<file path="config.mk">
export PLATFORM = asap7
export DESIGN_NAME = hazard_controller
export DESIGN_NICKNAME = d
export VERILOG_FILES = /design/src/rtl/hazard_controller_pkg.sv /design/src/rtl/hazard_controller_forwarding_unit.sv /design/src/rtl/hazard_controller.sv
export SDC_FILE = /design/constraint.sdc
export NUM_CORES = 1
export LEC_CHECK = 0
export BUFFER_PORTS_ARGS = -buffer_cell BUFx2_ASAP7_75t_R
export CORE_MARGIN = 1
export CORE_UTILIZATION = 48
export CORNER = TC
export CTS_CLUSTER_DIAMETER = 15
export CTS_CLUSTER_SIZE = 16
export DETAILED_ROUTE_END_ITERATION = 10
export PLACE_DENSITY = 0.76
export SETUP_SLACK_MARGIN = 10.0
export SLEW_MARGIN = 20
export SYNTH_ARGS = -nofsm -noshare
export SYNTH_HDL_FRONTEND = slang
export SYNTH_HIERARCHICAL = 1
export SYNTH_MINIMUM_KEEP_SIZE = 0
export SYNTH_SLANG_ARGS = --single-unit
</file>
<file path="constraint.sdc">
# times in ps, capacitances in fF
create_clock -name clk -period 310 [get_ports clk]
set_input_delay 31 -clock clk [delete_from_list [all_inputs] [get_ports clk]]
set_output_delay 31 -clock clk [all_outputs]
set_load 2 [all_outputs]
</file>
<file path="src/rtl/hazard_controller_pkg.sv">
// Shared definitions for the pipeline hazard controller: sequencer states and
// operand-forwarding select codes.
package hazard_controller_pkg;

    typedef enum logic {
        HZ_RUN,
        HZ_MC_BUSY
    } hz_state_t;

    localparam logic [1:0] FWD_RF  = 2'b00;
    localparam logic [1:0] FWD_WB  = 2'b01;
    localparam logic [1:0] FWD_MEM = 2'b10;

endpackage

</file>
<file path="src/rtl/hazard_controller_forwarding_unit.sv">
// Combinational operand-forwarding select for the two E-stage sources.
// The M stage result takes priority over W; x0 is never forwarded.
module forwarding_unit
    import hazard_controller_pkg::*;
#(
    parameter int unsigned RA_W = 5
) (
    input  logic [RA_W-1:0] rs1_e,
    input  logic [RA_W-1:0] rs2_e,
    input  logic [RA_W-1:0] rd_m,
    input  logic [RA_W-1:0] rd_w,
    input  logic            reg_write_m,
    input  logic            reg_write_w,
    output logic [1:0]      fwd_a_e,
    output logic [1:0]      fwd_b_e
);

    logic m_valid;
    logic w_valid;

    assign m_valid = reg_write_m & (rd_m != '0);
    assign w_valid = reg_write_w & (rd_w != '0);

    always_comb begin
        fwd_a_e = FWD_RF;
        fwd_b_e = FWD_RF;
        if (m_valid && rd_m == rs1_e)      fwd_a_e = FWD_MEM;
        else if (w_valid && rd_w == rs1_e) fwd_a_e = FWD_WB;
        if (m_valid && rd_m == rs2_e)      fwd_b_e = FWD_MEM;
        else if (w_valid && rd_w == rs2_e) fwd_b_e = FWD_WB;
    end

endmodule

</file>
<file path="src/rtl/hazard_controller.sv">
// Central stall/flush/forward sequencer for the 5-stage pipeline, with a
// multicycle-execute sequencer and a saturating stall-cycle counter.
module hazard_controller
    import hazard_controller_pkg::*;
#(
    parameter int unsigned MC_LATENCY = 4,
    parameter int unsigned RA_W       = 5,
    parameter int unsigned PERF_W     = 32
) (
    input  logic              clk,
    input  logic              reset,
    input  logic [RA_W-1:0]   rs1_d,
    input  logic [RA_W-1:0]   rs2_d,
    input  logic [RA_W-1:0]   rs1_e,
    input  logic [RA_W-1:0]   rs2_e,
    input  logic [RA_W-1:0]   rd_e,
    input  logic              load_e,
    input  logic              mc_start_e,
    input  logic [RA_W-1:0]   rd_m,
    input  logic [RA_W-1:0]   rd_w,
    input  logic              reg_write_m,
    input  logic              reg_write_w,
    input  logic              pc_src_e,
    input  logic              mem_req_m,
    input  logic              dmem_ready,
    output logic              stall_f,
    output logic              stall_d,
    output logic              stall_e,
    output logic              stall_m,
    output logic              flush_d,
    output logic              flush_e,
    output logic              flush_m,
    output logic              flush_w,
    output logic [1:0]        fwd_a_e,
    output logic [1:0]        fwd_b_e,
    output logic              mc_busy,
    output logic [PERF_W-1:0] stall_cycles
);

    localparam int unsigned     CNT_W    = $clog2(MC_LATENCY) + 1;
    localparam logic [CNT_W-1:0] CNT_LOAD = CNT_W'(MC_LATENCY - 1);
    localparam bit               MC_MULTI = (MC_LATENCY > 1);
    localparam bit               MC_LONG  = (MC_LATENCY > 2);

    hz_state_t        state, state_next;
    logic [CNT_W-1:0] mc_cnt, mc_cnt_next;
    logic             mem_stall;
    logic             mc_hold;
    logic             load_use;
    logic [1:0]       fwd_a, fwd_b;

    assign mem_stall = mem_req_m & ~dmem_ready;
    assign load_use  = load_e & (rd_e != '0) & ((rd_e == rs1_d) | (rd_e == rs2_d));

    forwarding_unit #(.RA_W(RA_W)) u_fwd (
        .rs1_e       (rs1_e),
        .rs2_e       (rs2_e),
        .rd_m        (rd_m),
        .rd_w        (rd_w),
        .reg_write_m (reg_write_m),
        .reg_write_w (reg_write_w),
        .fwd_a_e     (fwd_a),
        .fwd_b_e     (fwd_b)
    );

    always_ff @(posedge clk) begin
        if (reset) begin
            state  <= HZ_RUN;
            mc_cnt <= '0;
        end else begin
            state  <= state_next;
            mc_cnt <= mc_cnt_next;
        end
    end

    // mc_cnt counts E cycles left including the current one; the start cycle
    // already holds E, so the sequencer leaves MC_BUSY once only the final
    // (advancing) cycle remains. This keeps E occupancy at MC_LATENCY.
    always_comb begin
        state_next  = state;
        mc_cnt_next = mc_cnt;
        mc_hold     = 1'b0;
        unique case (state)
            HZ_RUN: begin
                mc_hold = mc_start_e & MC_MULTI;
                if (mc_start_e && MC_LONG && !mem_stall) begin
                    state_next  = HZ_MC_BUSY;
                    mc_cnt_next = CNT_LOAD;
                end
            end
            HZ_MC_BUSY: begin
                mc_hold = 1'b1;
                if (!mem_stall) begin
                    if (mc_cnt <= CNT_W'(2)) begin
                        state_next  = HZ_RUN;
                        mc_cnt_next = '0;
                    end else begin
                        mc_cnt_next = mc_cnt - CNT_W'(1);
                    end
                end
            end
            default: begin
                state_next  = HZ_RUN;
                mc_cnt_next = '0;
            end
        endcase
    end

    always_comb begin
        stall_f = 1'b0;
        stall_d = 1'b0;
        stall_e = 1'b0;
        stall_m = 1'b0;
        flush_d = 1'b0;
        flush_e = 1'b0;
        flush_m = 1'b0;
        flush_w = 1'b0;
        if (!reset) begin
            if (mem_stall) begin
                {stall_f, stall_d, stall_e, stall_m} = '1;
                flush_w = 1'b1;
            end else if (mc_hold) begin
                {stall_f, stall_d, stall_e} = '1;
                flush_m = 1'b1;
            end else if (pc_src_e) begin
                flush_d = 1'b1;
                flush_e = 1'b1;
            end else if (load_use) begin
                stall_f = 1'b1;
                stall_d = 1'b1;
                flush_e = 1'b1;
            end
        end
    end

    assign fwd_a_e = reset ? FWD_RF : fwd_a;
    assign fwd_b_e = reset ? FWD_RF : fwd_b;
    assign mc_busy = mc_hold & ~reset;

    always_ff @(posedge clk) begin
        if (reset) begin
            stall_cycles <= '0;
        end else if (stall_f && stall_cycles != '1) begin
            stall_cycles <= stall_cycles + PERF_W'(1);
        end
    end

endmodule

</file>
### Word-level counts from Yosys, hierarchy flattened

Index checks and enable logic that the tools add are counted.

| storage, ports and cells | value |
|---|---|
| word-level logic and storage cells | 71 |
| register bits after elaboration | 36 |
| output and inout port bits | 45 |
| bits of input ports | 44 |

| operators by class | value |
|---|---|
| mux-type cells | 35 |
| equality and inequality tests | 9 |
| reductions and logical operators | 11 |
| add/sub/neg operators | 2 |
| order comparisons | 1 |
| bitwise operators | 10 |

Operator list:

| kind | count |
|---|---|
| $add A32 B1 Y32 const B | 1 |
| $ne A32 B32 Y1 const B | 1 |
| $eq A5 B5 Y1 | 6 |
| $mux W1 | 25 |
| $reduce_bool A5 Y1 | 3 |
| $mux W3 | 3 |
| $mux W2 | 4 |
| $and A1 B1 Y1 | 6 |
| $logic_and A1 B1 Y1 | 6 |
| $pmux W3 S2 | 1 |
| $ne A2 B2 Y1 const B | 2 |
| $pmux W1 S2 | 2 |
| $le A3 B2 Y1 const B | 1 |
| $not A1 Y1 | 3 |
| $sub A3 B1 Y3 const B | 1 |
| $reduce_and A2 Y1 | 1 |
| $logic_not A1 Y1 | 1 |
| $or A1 B1 Y1 | 1 |

### Longest topological paths before layout

Gate-level depths: netlist of run 1.

| depth | value |
|---|---|
| word-level depth | 9 |
| gate-level depth with buffers | 7 |
| mapped depth without buffers | 6 |

### Modules after synthesis

Netlist of run 1, hierarchy kept.

By module, submodules not included:

| module | instances | area an instance (um2) | sequential area each (um2) | cells an instance |
|---|---|---|---|---|
| hazard_controller | 1 | 31.712 | 10.498 | 260 |
| forwarding_unit | 1 | 5.147 | 0.000 | 33 |

### Least setup slack after synthesis of run 1

Ideal clock, no wire load.

| path | value |
|---|---|
| kind | register to register |
| start point | reg stall_cycles[4] |
| end point | reg stall_cycles[30] |
| setup slack | -29.3 ps |
| setup time | 17.0 ps |
| cell stages (with the launch flop) | 7 |
| data arrival time | 322.3 ps |
| clock period less this slack | 339.3 ps |
| cells stage by stage | DFFHQNx1 -> OR5x1 -> OR4x1 -> OR5x1 -> NOR2x1 -> AND5x1 -> AO21x2 |

| between the ends | value |
|---|---|
| longest elaborated chain between the ends | 2 |
| elaborated cells between the ends (all ways) | 3 |
| classes of those cells | add/sub: 1; eq/ne: 1; reduce/logical: 1 |

RTL lines:

| element | line | source |
|---|---|---|
| start, declared | hazard_controller.sv:37 | `output logic [PERF_W-1:0] stall_cycles` |
| start signal, assigned | hazard_controller.sv:144 | `stall_cycles <= stall_cycles + PERF_W'(1);` |
| parallel branches: the longest is 2 deep, another holds $add A32 B1 Y32 | n/a |  |

Several ways; the timed one is not identified.
A chain may end at the register's enable or synchronous reset.

### Final worst setup path of run 1

| path | value |
|---|---|
| start point | reg stall_cycles[0] |
| end point | reg stall_cycles[27] |

Same word-level chain as after synthesis.

==> results of run 1 <==
-- state kept, by name, indices dropped and copies added (netlist names) --
register / count
stall_cycles: 32
mc_cnt: 3
state: 1
-- final timing paths --
kind                    from          endpoint  slack, ps  cells after the start
max          stall_cycles[0]  stall_cycles[27]         -4                      7
max reg2reg  stall_cycles[0]  stall_cycles[27]         -4                      7
min                mem_req_m         mc_cnt[0]         10                      4
min reg2reg  stall_cycles[4]   stall_cycles[4]         65                      2
-- where the power goes --
part / switching (µW) / total, µW / internal [µW]
clock: 47.1 / 81.4 / 34.3
sequential: 2.57 / 143 / 140
combinational: 37.6 / 83.6 / 46.0
total: 87.3 / 308 / 220
-- routing by layer --
layer	track usage, %	part of all wire (%)
M2	19.5	34
M6	0	0
M3	19.6	48
M5	3.28	4.6
M7	0	0
M4	4.59	13
-- cell families after synthesis --
family,after synthesis
buffers and inverters,57
AND/OR/NAND/NOR,112
XOR/XNOR,31
flip-flops,36
AO/OA/AOI/OAI,57
-- layout by cell type (no fill, tap or decap) --
cell type  count
AND5x1         2
DFFHQNx1      36
XOR2x2        20
XNOR2x2        4
OAI21x1        7
AO31x2         1
BUFx3         66
AND4x1         6
OR4x1         14
AND3x1        14
NOR3x2         2
INVx2          1
AO21x1        12
OR3x2          1
INVx3          1
AND2x4         1
NAND2x1        7
AO32x1         1
NOR2x1        14
BUFx2         94
BUFx10         1
INVx1         44
OA211x2       12
OA21x2        10
AOI21x1        6
AOI221x1       1
NOR2x2         2
OR2x2          6
XNOR2x1        7
NOR3x1         3
AOI211x1       7
AND2x2        10
AO21x2         1
OR3x1         17
BUFx6f         4
OR5x1         13
OA31x2         2
-- worst max-delay path: cells and delay by family, from the launching register on --
family | cells | cell delay (ps)
simple gates | 5 | 196
flops | 1 | 59
buf+inv | 1 | 31
compound gates | 1 | 19
-- stage by stage --
| stage | hold slack [ps] | TNS (ps) | cell area (µm²) | setup slack [ps] |
|---|---|---|---|---|
| global placement | 67.4 | -148 | 48.8 | -14.7 |
| detailed placement | 67.2 | -117 | 48.8 | -12.9 |
| finish | 9.90 | -16.3 | 51.6 | -4.24 |
| floorplan | 49.8 | -251 | 37.0 | -26.4 |
| CTS | 9.75 | -13.1 | 51.0 | -2.40 |
| global route | 8.80 | -126 | 51.6 | -12.1 |
-- what timing repair did --
item                       in CTS  in global routing
hold endpoints to repair        0                  0
setup endpoints to repair      33                 34
gates cloned                    2                  1
setup buffers                  11                  4
gates resized for setup         3                  3
pin swaps                      23                 16
-- area by class of cell --
type | instances | area (µm²)
clock buffers | 7 | 0.642
clock inverters | 1 | 0.0729
fillers | 406 | 23.6
inverters | 45 | 1.98
multi-input cells | 203 | 23.7
flip-flops and latches | 36 | 10.5
well taps | 64 | 1.87
repair buffers | 158 | 12.8
==> impl_metrics.py, run 1 <==
metrics = {
    "logic_synthesis": {
        "synthesis.area_um2": 36.9,
        "ys_dominant_reg_cell": "DFFHQNx1",
        "async_flop_share_pct": 0,
        "synthCells": 293,
        "synth_top_area_cell": "DFFHQNx1",
        "yosysMostFrequentCell": "INVx1",
        "synth_compound_area_share_pct": 19.0,
        "synthXorXnorAreaFrac_pct": 13.8,
        "ys_top_cells_by_count": "45 x INVx1, 36 x DFFHQNx1, 20 x XOR2x2",
        "yosys.area_share.simple_pct": 30.3,
        "synth_comb_area_leader": "simple AND/OR/NAND/NOR gates",
        "ys_types": 32,
        "seq_area_frac_synth_pct": 28.5,
        "synth_nets": 337,
        "ys_warn_count": 33,
        "synth_fa_ha_area_share_pct": 0,
        "synth.avg_cell_area_um2": 0.126,
        "yosys-top-cells-area": "DFFHQNx1 28%, XOR2x2 8.7%, INVx1 5.3%",
        "synth_top_area_share_pct": 28.5,
        "ys_seq_elements": 36,
    },
    "timing": {
        "layout_setup_ws_ps": -4.24,
        "period_minus_slack_ps": 314,
        "report.final.slew_viol_count": 0,
        "slew-limit-headroom_pct": 77.3,
        "fin_skew_ps": 5.60,
        "fmax_mhz": 3180,
        "final_hold_viol_count": 0,
        "tightest_slew_ps": 72.7,
        "fin_crit_sh_pct": 101,
        "rsz0062_at_grt": "true",
        "setup_viol": 9,
    },
    "clock_tree": {
        "clkTransAtPathRegs_ps": 36,
        "postCtsHoldBufs": 0,
        "cts_buffers": 5,
        "clk_latency_ps": 54,
        "clockBufferDepth": 2,
        "cts.sinks": 36,
        "cts_root_buf": "BUFx2",
        "cts_tree": "done",
        "cts_max_level": 2,
    },
    "pwr": {
        "p_per_area_mw_per_mm2": 5970,
        "totalPowerFinal_uw": 308,
        "ir_drop_uv": 1750,
        "p_leak_uw": 0.0525,
    },
    "drt": {
        "wire_per_inst_um": 1.72,
        "drc": 0,
        "drt_first_iter_violations": 85,
        "vias": 3319,
        "ant_nets": 0,
        "drtPass1Iterations": 3,
        "vias_per_cell": 6.46,
        "wirelength_um": 882,
        "m3_wirelength_um": 423,
        "drt-m2-wl_um": 304,
        "route.m4.wl_um": 112,
    },
    "status": {
        "outcome": "complete, but fails checks",
        "violations": "setup timing",
    },
    "critical_path": {
        "cpPeakStageDelay_ps": 59,
        "slowest_stage": "OR5x1",
        "end_kind": "flop",
        "crit_fanout": 5,
        "crit_top_cell": "OR5x1",
        "start_kind": "flop",
        "critPathArrivalTime_ps": 360,
        "required_ps": 356,
        "path_class": "flop to flop",
        "crit_chain": "OR5x1 > OR4x1 > OR5x1 > BUFx3 > NOR2x2 > AO21x1 > AND3x1",
    },
    "placement": {
        "dpl.hpwl_um": 673,
        "placedCellCount": 488,
        "io_buffers": 88,
        "gp_congestion": 0.554,
    },
    "global_route": {
        "grt-ovfl-total": 0,
        "grt_max_degree": 22,
        "grt_pass1_vias": 3304,
        "grt_pass1_wl_um": 1430,
        "grt_use_total_pct": 9.63,
    },
    "floorplan": {
        "ios": 89,
        "start_util_pct": 49.1,
        "die_h_um": 10.8,
        "die_area_um2": 116,
        "coreArea_um2": 75.1,
        "rows": 32,
        "die_w_um": 10.8,
    },
    "finish": {
        "fin_nets": 493,
        "fin_cells": 514,
        "syn_to_final_growth_pct": 39.9,
        "final_util_pct": 68.6,
        "antenna_cells": 0,
        "final_layout_size_suffix_gt1_share_pct": 53.1,
    },
    "hold_path": {
        "hold_path_class": "input port to flop",
    },
    "run": {
        "maxCapViolCount": 0,
    },
}
Note: power is estimated with default switching activity, not from simulation.
==> inputs of run 2 (changes only) <==
- BUFFER_PORTS_ARGS: -buffer_cell BUFx2_ASAP7_75t_R -> -buffer_cell BUFx4_ASAP7_75t_R
- HOLD_SLACK_MARGIN: default -> 15.0
==> impl_metrics.py, run 2 (synthesized netlist as in run 1, its figures left out) <==
metrics = {
    "finish": {
        "final_layout_size_suffix_gt1_share_pct": 54.4,
        "largest_reg_flops": 32,
        "top_regs": "stall_cycles: 32 flops, mc_cnt: 3 flops, state: 1 flops",
        "fin_nets": 501,
        "regArea_um2": 10.5,
        "final_cell_mix": "86 x BUFx4, 73 x BUFx3, 43 x INVx1, 36 x DFFHQNx1, 20 x XOR2x2",
        "largest-register": "stall_cycles",
        "syn_to_final_growth_pct": 50.4,
        "multi_input_area_um2": 24.0,
        "antenna_cells": 0,
        "layout_commonest_cell": "BUFx4",
        "fillers": 377,
    },
    "clock_tree": {
        "clockBufferDepth": 2,
        "clk_latency_ps": 54,
        "clkTransAtPathRegs_ps": 36,
        "cts_root_buf": "BUFx2",
        "cts_buffers": 5,
        "cts.sinks": 36,
        "cts_max_level": 2,
        "postCtsHoldBufs": 0,
        "cts_tree": "done",
    },
    "critical_path": {
        "slowest_stage": "OR5x1",
        "path_class": "flop to flop",
        "crit_fanout": 6,
        "required_ps": 352,
        "cp_top_family": "simple AND/OR/NAND/NOR gates",
        "crit_chain": "OR5x1 > OR4x1 > OR5x1 > NOR2x1 > AND5x1 > AO21x2",
        "cpPeakStageDelay_ps": 66,
        "crit_top_cell": "OR5x1",
        "crit_buf_inv": 0,
        "critPathArrivalTime_ps": 360,
        "end_kind": "flop",
        "start_kind": "flop",
    },
    "timing": {
        "fin_skew_ps": 5.36,
        "rsz0062_at_grt": "true",
        "fin_tns_setup_ps": -20.9,
        "layout_setup_ws_ps": -7.64,
        "final_hold_viol_count": 0,
        "slew-limit-headroom_pct": 76.7,
        "setup_viol": 4,
        "period_minus_slack_ps": 318,
        "fin_crit_sh_pct": 102,
        "tightest_slew_ps": 74.4,
        "report.final.slew_viol_count": 0,
        "fmax_mhz": 3150,
    },
    "floorplan": {
        "start_util_pct": 49.1,
        "die_h_um": 10.8,
        "rows": 32,
        "die_area_um2": 116,
        "die_w_um": 10.8,
        "ios": 89,
        "coreArea_um2": 75.1,
    },
    "pwr": {
        "p_leak_uw": 0.0605,
        "clkPwrFrac_pct": 30.8,
        "p_sw_uw": 88.9,
        "combinationalPowerShare_pct": 27.6,
        "seq_power_share_pct": 41.7,
        "ir_drop_uv": 3250,
        "totalPowerFinal_uw": 342,
        "power_switching_share_pct": 26.0,
        "p_per_area_mw_per_mm2": 6170,
        "p_int_uw": 253,
    },
    "drt": {
        "drt-m2-wl_um": 323,
        "drtPass1Iterations": 4,
        "wire_per_inst_um": 1.74,
        "ant_nets": 0,
        "drt_first_iter_violations": 41,
        "m3_wirelength_um": 440,
        "route.m4.wl_um": 103,
        "drc": 0,
        "wirelength_um": 906,
        "vias": 3340,
        "vias_per_cell": 6.40,
    },
    "run": {
        "maxCapViolCount": 0,
    },
    "global_route": {
        "grtUsagem3_pct": 20.3,
        "grt-ovfl-total": 0,
        "grt_pass1_vias": 3309,
        "busiest_layer": "M2",
        "use_m2_pct": 21.5,
        "grt_use_total_pct": 10.1,
        "grt_max_degree": 28,
        "grt_pass1_wl_um": 1510,
        "m4_usage_pct": 4.63,
    },
    "hold_path": {
        "hold_path_class": "input port to flop",
    },
    "placement": {
        "gp_congestion": 0.587,
        "io_buffers": 88,
        "dpl.hpwl_um": 713,
    },
    "status": {
        "violations": "setup timing",
        "outcome": "complete, but fails checks",
    },
}
## run 2: changes by cell type in the layout (fill, tap and decap cells not counted), sizes merged
cell  previous run  this run
BUF            165       174
INV             46        45
## run 2: cell type report
class	instances	area share [%]
sequential	36	18.9
multi-input combinational	203	43.2
inverter	45	3.60
clock buffer	8	1.79
timing repair buffer	166	29.1
tap	64	3.37
## run 2: power by group through the flow
stage	registers, µW	clock network (µW)	logic [µW]
after floorplan	149	0	49.4
after global placement	149	0	85.2
after detailed placement	149	0	86.1
after CTS	143	106	91.3
after global routing	143	111	97.8
final	143	105	94.3
## run 2: timing repair
action | in CTS | in global routing
cloned | 2 | 1
setup buffers | 9 | 8
endpoints found under the setup margin | 32 | 32
pin swaps | 22 | 15
resized for setup | 13 | 1
## run 2: worst min-delay path, stage by stage
cell     delay [ps]
BUFx4            22
AND2x2           21
OAI21x1          13
AOI21x1           8
## run 2: path summary, 6_finish.rpt
| check | to | cells past startpoint | slack [ps] | from |
|---|---|---|---|---|
| worst max-delay path | stall_cycles[30] | 6 | -8 | stall_cycles[1] |
| worst min-delay path | mc_cnt[0] | 4 | 23 | mc_start_e |
| worst max register to register | stall_cycles[30] | 6 | -8 | stall_cycles[1] |
| worst min register to register | stall_cycles[4] | 2 | 66 | stall_cycles[4] |
## run 2: per-layer routing
metal / part of all wire, % / vias up
M1: - / 1345
M7: 0 / -
M6: 0 / 0
M2: 36 / 1735
M4: 11 / 47
M5: 4.3 / 0
M3: 49 / 213
## run 2: through the flow
step	setup WS [ps]	util, %	instance area (µm²)	instances	hold WS, ps
floorplan	-26.4	-	37.0	293	49.8
global placement	-8.75	69.2	52.0	494	67.6
detailed placement	-13.7	69.2	52.0	494	67.6
CTS	-13.6	72.6	54.5	513	23.4
global route	-17.4	73.8	55.4	522	22.1
finish	-7.64	73.8	55.4	522	23.3
==> inputs of run 3 (changes only) <==
- SETUP_SLACK_MARGIN: 10.0 -> 50.0
==> impl_metrics.py, run 3 (synthesized netlist as in run 1, its figures left out) <==
metrics = {
    "floorplan": {
        "ios": 89,
        "rows": 32,
        "die_w_um": 10.8,
        "start_util_pct": 49.1,
        "coreArea_um2": 75.1,
        "die_h_um": 10.8,
        "die_area_um2": 116,
    },
    "timing": {
        "period_minus_slack_ps": 321,
        "final_hold_viol_count": 0,
        "tightest_slew_ps": 73.3,
        "holdWs_ps": 17.5,
        "report.final.slew_viol_count": 0,
        "slew-limit-headroom_pct": 77.1,
        "layout_setup_ws_ps": -11.0,
        "fin_crit_sh_pct": 104,
        "fin_skew_ps": 5.32,
        "setup_viol": 12,
        "fmax_mhz": 3110,
        "fin_tns_setup_ps": -56.8,
        "rsz0062_at_grt": "true",
    },
    "finish": {
        "final_util_pct": 72.9,
        "antenna_cells": 0,
        "top_regs": "stall_cycles: 32 flops, mc_cnt: 3 flops, state: 1 flops",
        "final_layout_size_suffix_gt1_share_pct": 52.9,
        "largest_reg_flops": 32,
        "largest-register": "stall_cycles",
        "final_cell_mix": "83 x BUFx4, 62 x BUFx3, 43 x INVx1, 36 x DFFHQNx1, 20 x XOR2x2",
        "design_area_um2": 54.7,
        "layout_commonest_cell": "BUFx4",
        "fin_nets": 491,
        "syn_to_final_growth_pct": 48.5,
    },
    "drt": {
        "wire_per_inst_um": 1.76,
        "vias": 3292,
        "ant_nets": 0,
        "drt_first_iter_violations": 75,
        "drc": 0,
        "drtPass1Iterations": 4,
        "wirelength_um": 899,
        "vias_per_cell": 6.43,
    },
    "critical_path": {
        "required_ps": 362,
        "path_class": "flop to flop",
        "crit_fanout": 6,
        "start_kind": "flop",
        "timing.reg2reg.setup_slack_ps": -11,
        "critPathArrivalTime_ps": 373,
        "end_kind": "flop",
    },
    "placement": {
        "dpl.hpwl_um": 696,
        "io_buffers": 88,
        "place_area_um2": 51.3,
        "gp_congestion": 0.530,
    },
    "global_route": {
        "grt-ovfl-total": 0,
        "grt_pass1_vias": 3251,
        "grt_use_total_pct": 9.85,
        "grt_max_degree": 28,
        "grt_pass1_wl_um": 1460,
    },
    "run": {
        "maxCapViolCount": 0,
    },
    "pwr": {
        "totalPowerFinal_uw": 340,
        "ir_drop_uv": 2370,
        "p_leak_uw": 0.0599,
        "p_per_area_mw_per_mm2": 6220,
    },
    "status": {
        "violations": "setup timing",
        "outcome": "complete, but fails checks",
    },
    "clock_tree": {
        "cts_buffers": 5,
        "cts_max_level": 2,
        "postCtsHoldBufs": 0,
        "clockBufferDepth": 2,
        "clk_latency_ps": 54,
        "clkTransAtPathRegs_ps": 36,
        "cts_tree": "done",
        "cts.sinks": 36,
        "cts_root_buf": "BUFx2",
    },
    "hold_path": {
        "hold_path_class": "input port to flop",
    },
}
## run 3: metrics by stage
step | setup WS (ps) | cells
global placement | -6.78 | 484
detailed placement | -10.9 | 484
floorplan | -26.4 | 293
global route | -17.5 | 512
finish | -11.0 | 512
CTS | -4.58 | 510
## run 3: final cells by class
class                      instances  area (µm²)
inverter                          45        2.00
timing repair buffer             158        15.7
tap                               64        1.87
fill                             386        20.4
multi-input combinational        201        23.6
sequential                        36        10.5
clock buffer                       8       0.991
## run 3: worst paths after layout
path	from	endpoint	depth (start not counted)
max	stall_cycles[0]	stall_cycles[6]	7
min	mem_req_m	mc_cnt[0]	4
max reg2reg	stall_cycles[0]	stall_cycles[6]	7
min reg2reg	stall_cycles[4]	stall_cycles[4]	2
## run 3: report_power, final
part           switching, µW  internal (µW)  total [µW]
combinational           38.6           54.6        93.3
sequential              2.58            140         143
clock                   47.1           57.3         104
total                   88.3            252         340
## run 3: per-layer routing
layer	GRT usage [%]	wire length (µm)	vias to the layer above	part of all wire (%)
M1	-	-	1324	-
M2	20.9	326	1702	36
M3	19.5	423	214	47
M4	4.70	113	52	13
M5	3.02	36	0	4.0
M6	0	0	0	0
M7	0	0	-	0
## run 3: worst max-delay path: stages (launching register included)
cell,delay [ps]
DFFHQNx1,59
OR5x1,55
OR4x1,48
OR3x1,43
OA21x2,32
BUFx6f,25
AO21x1,21
OA211x2,35
## run 3: what timing repair did
item | CTS | global route
resized for setup | 10 | 4
setup endpoints to repair | 38 | 37
setup buffers | 17 | 2
cloned | 1 | 0
pin swaps | 26 | 13
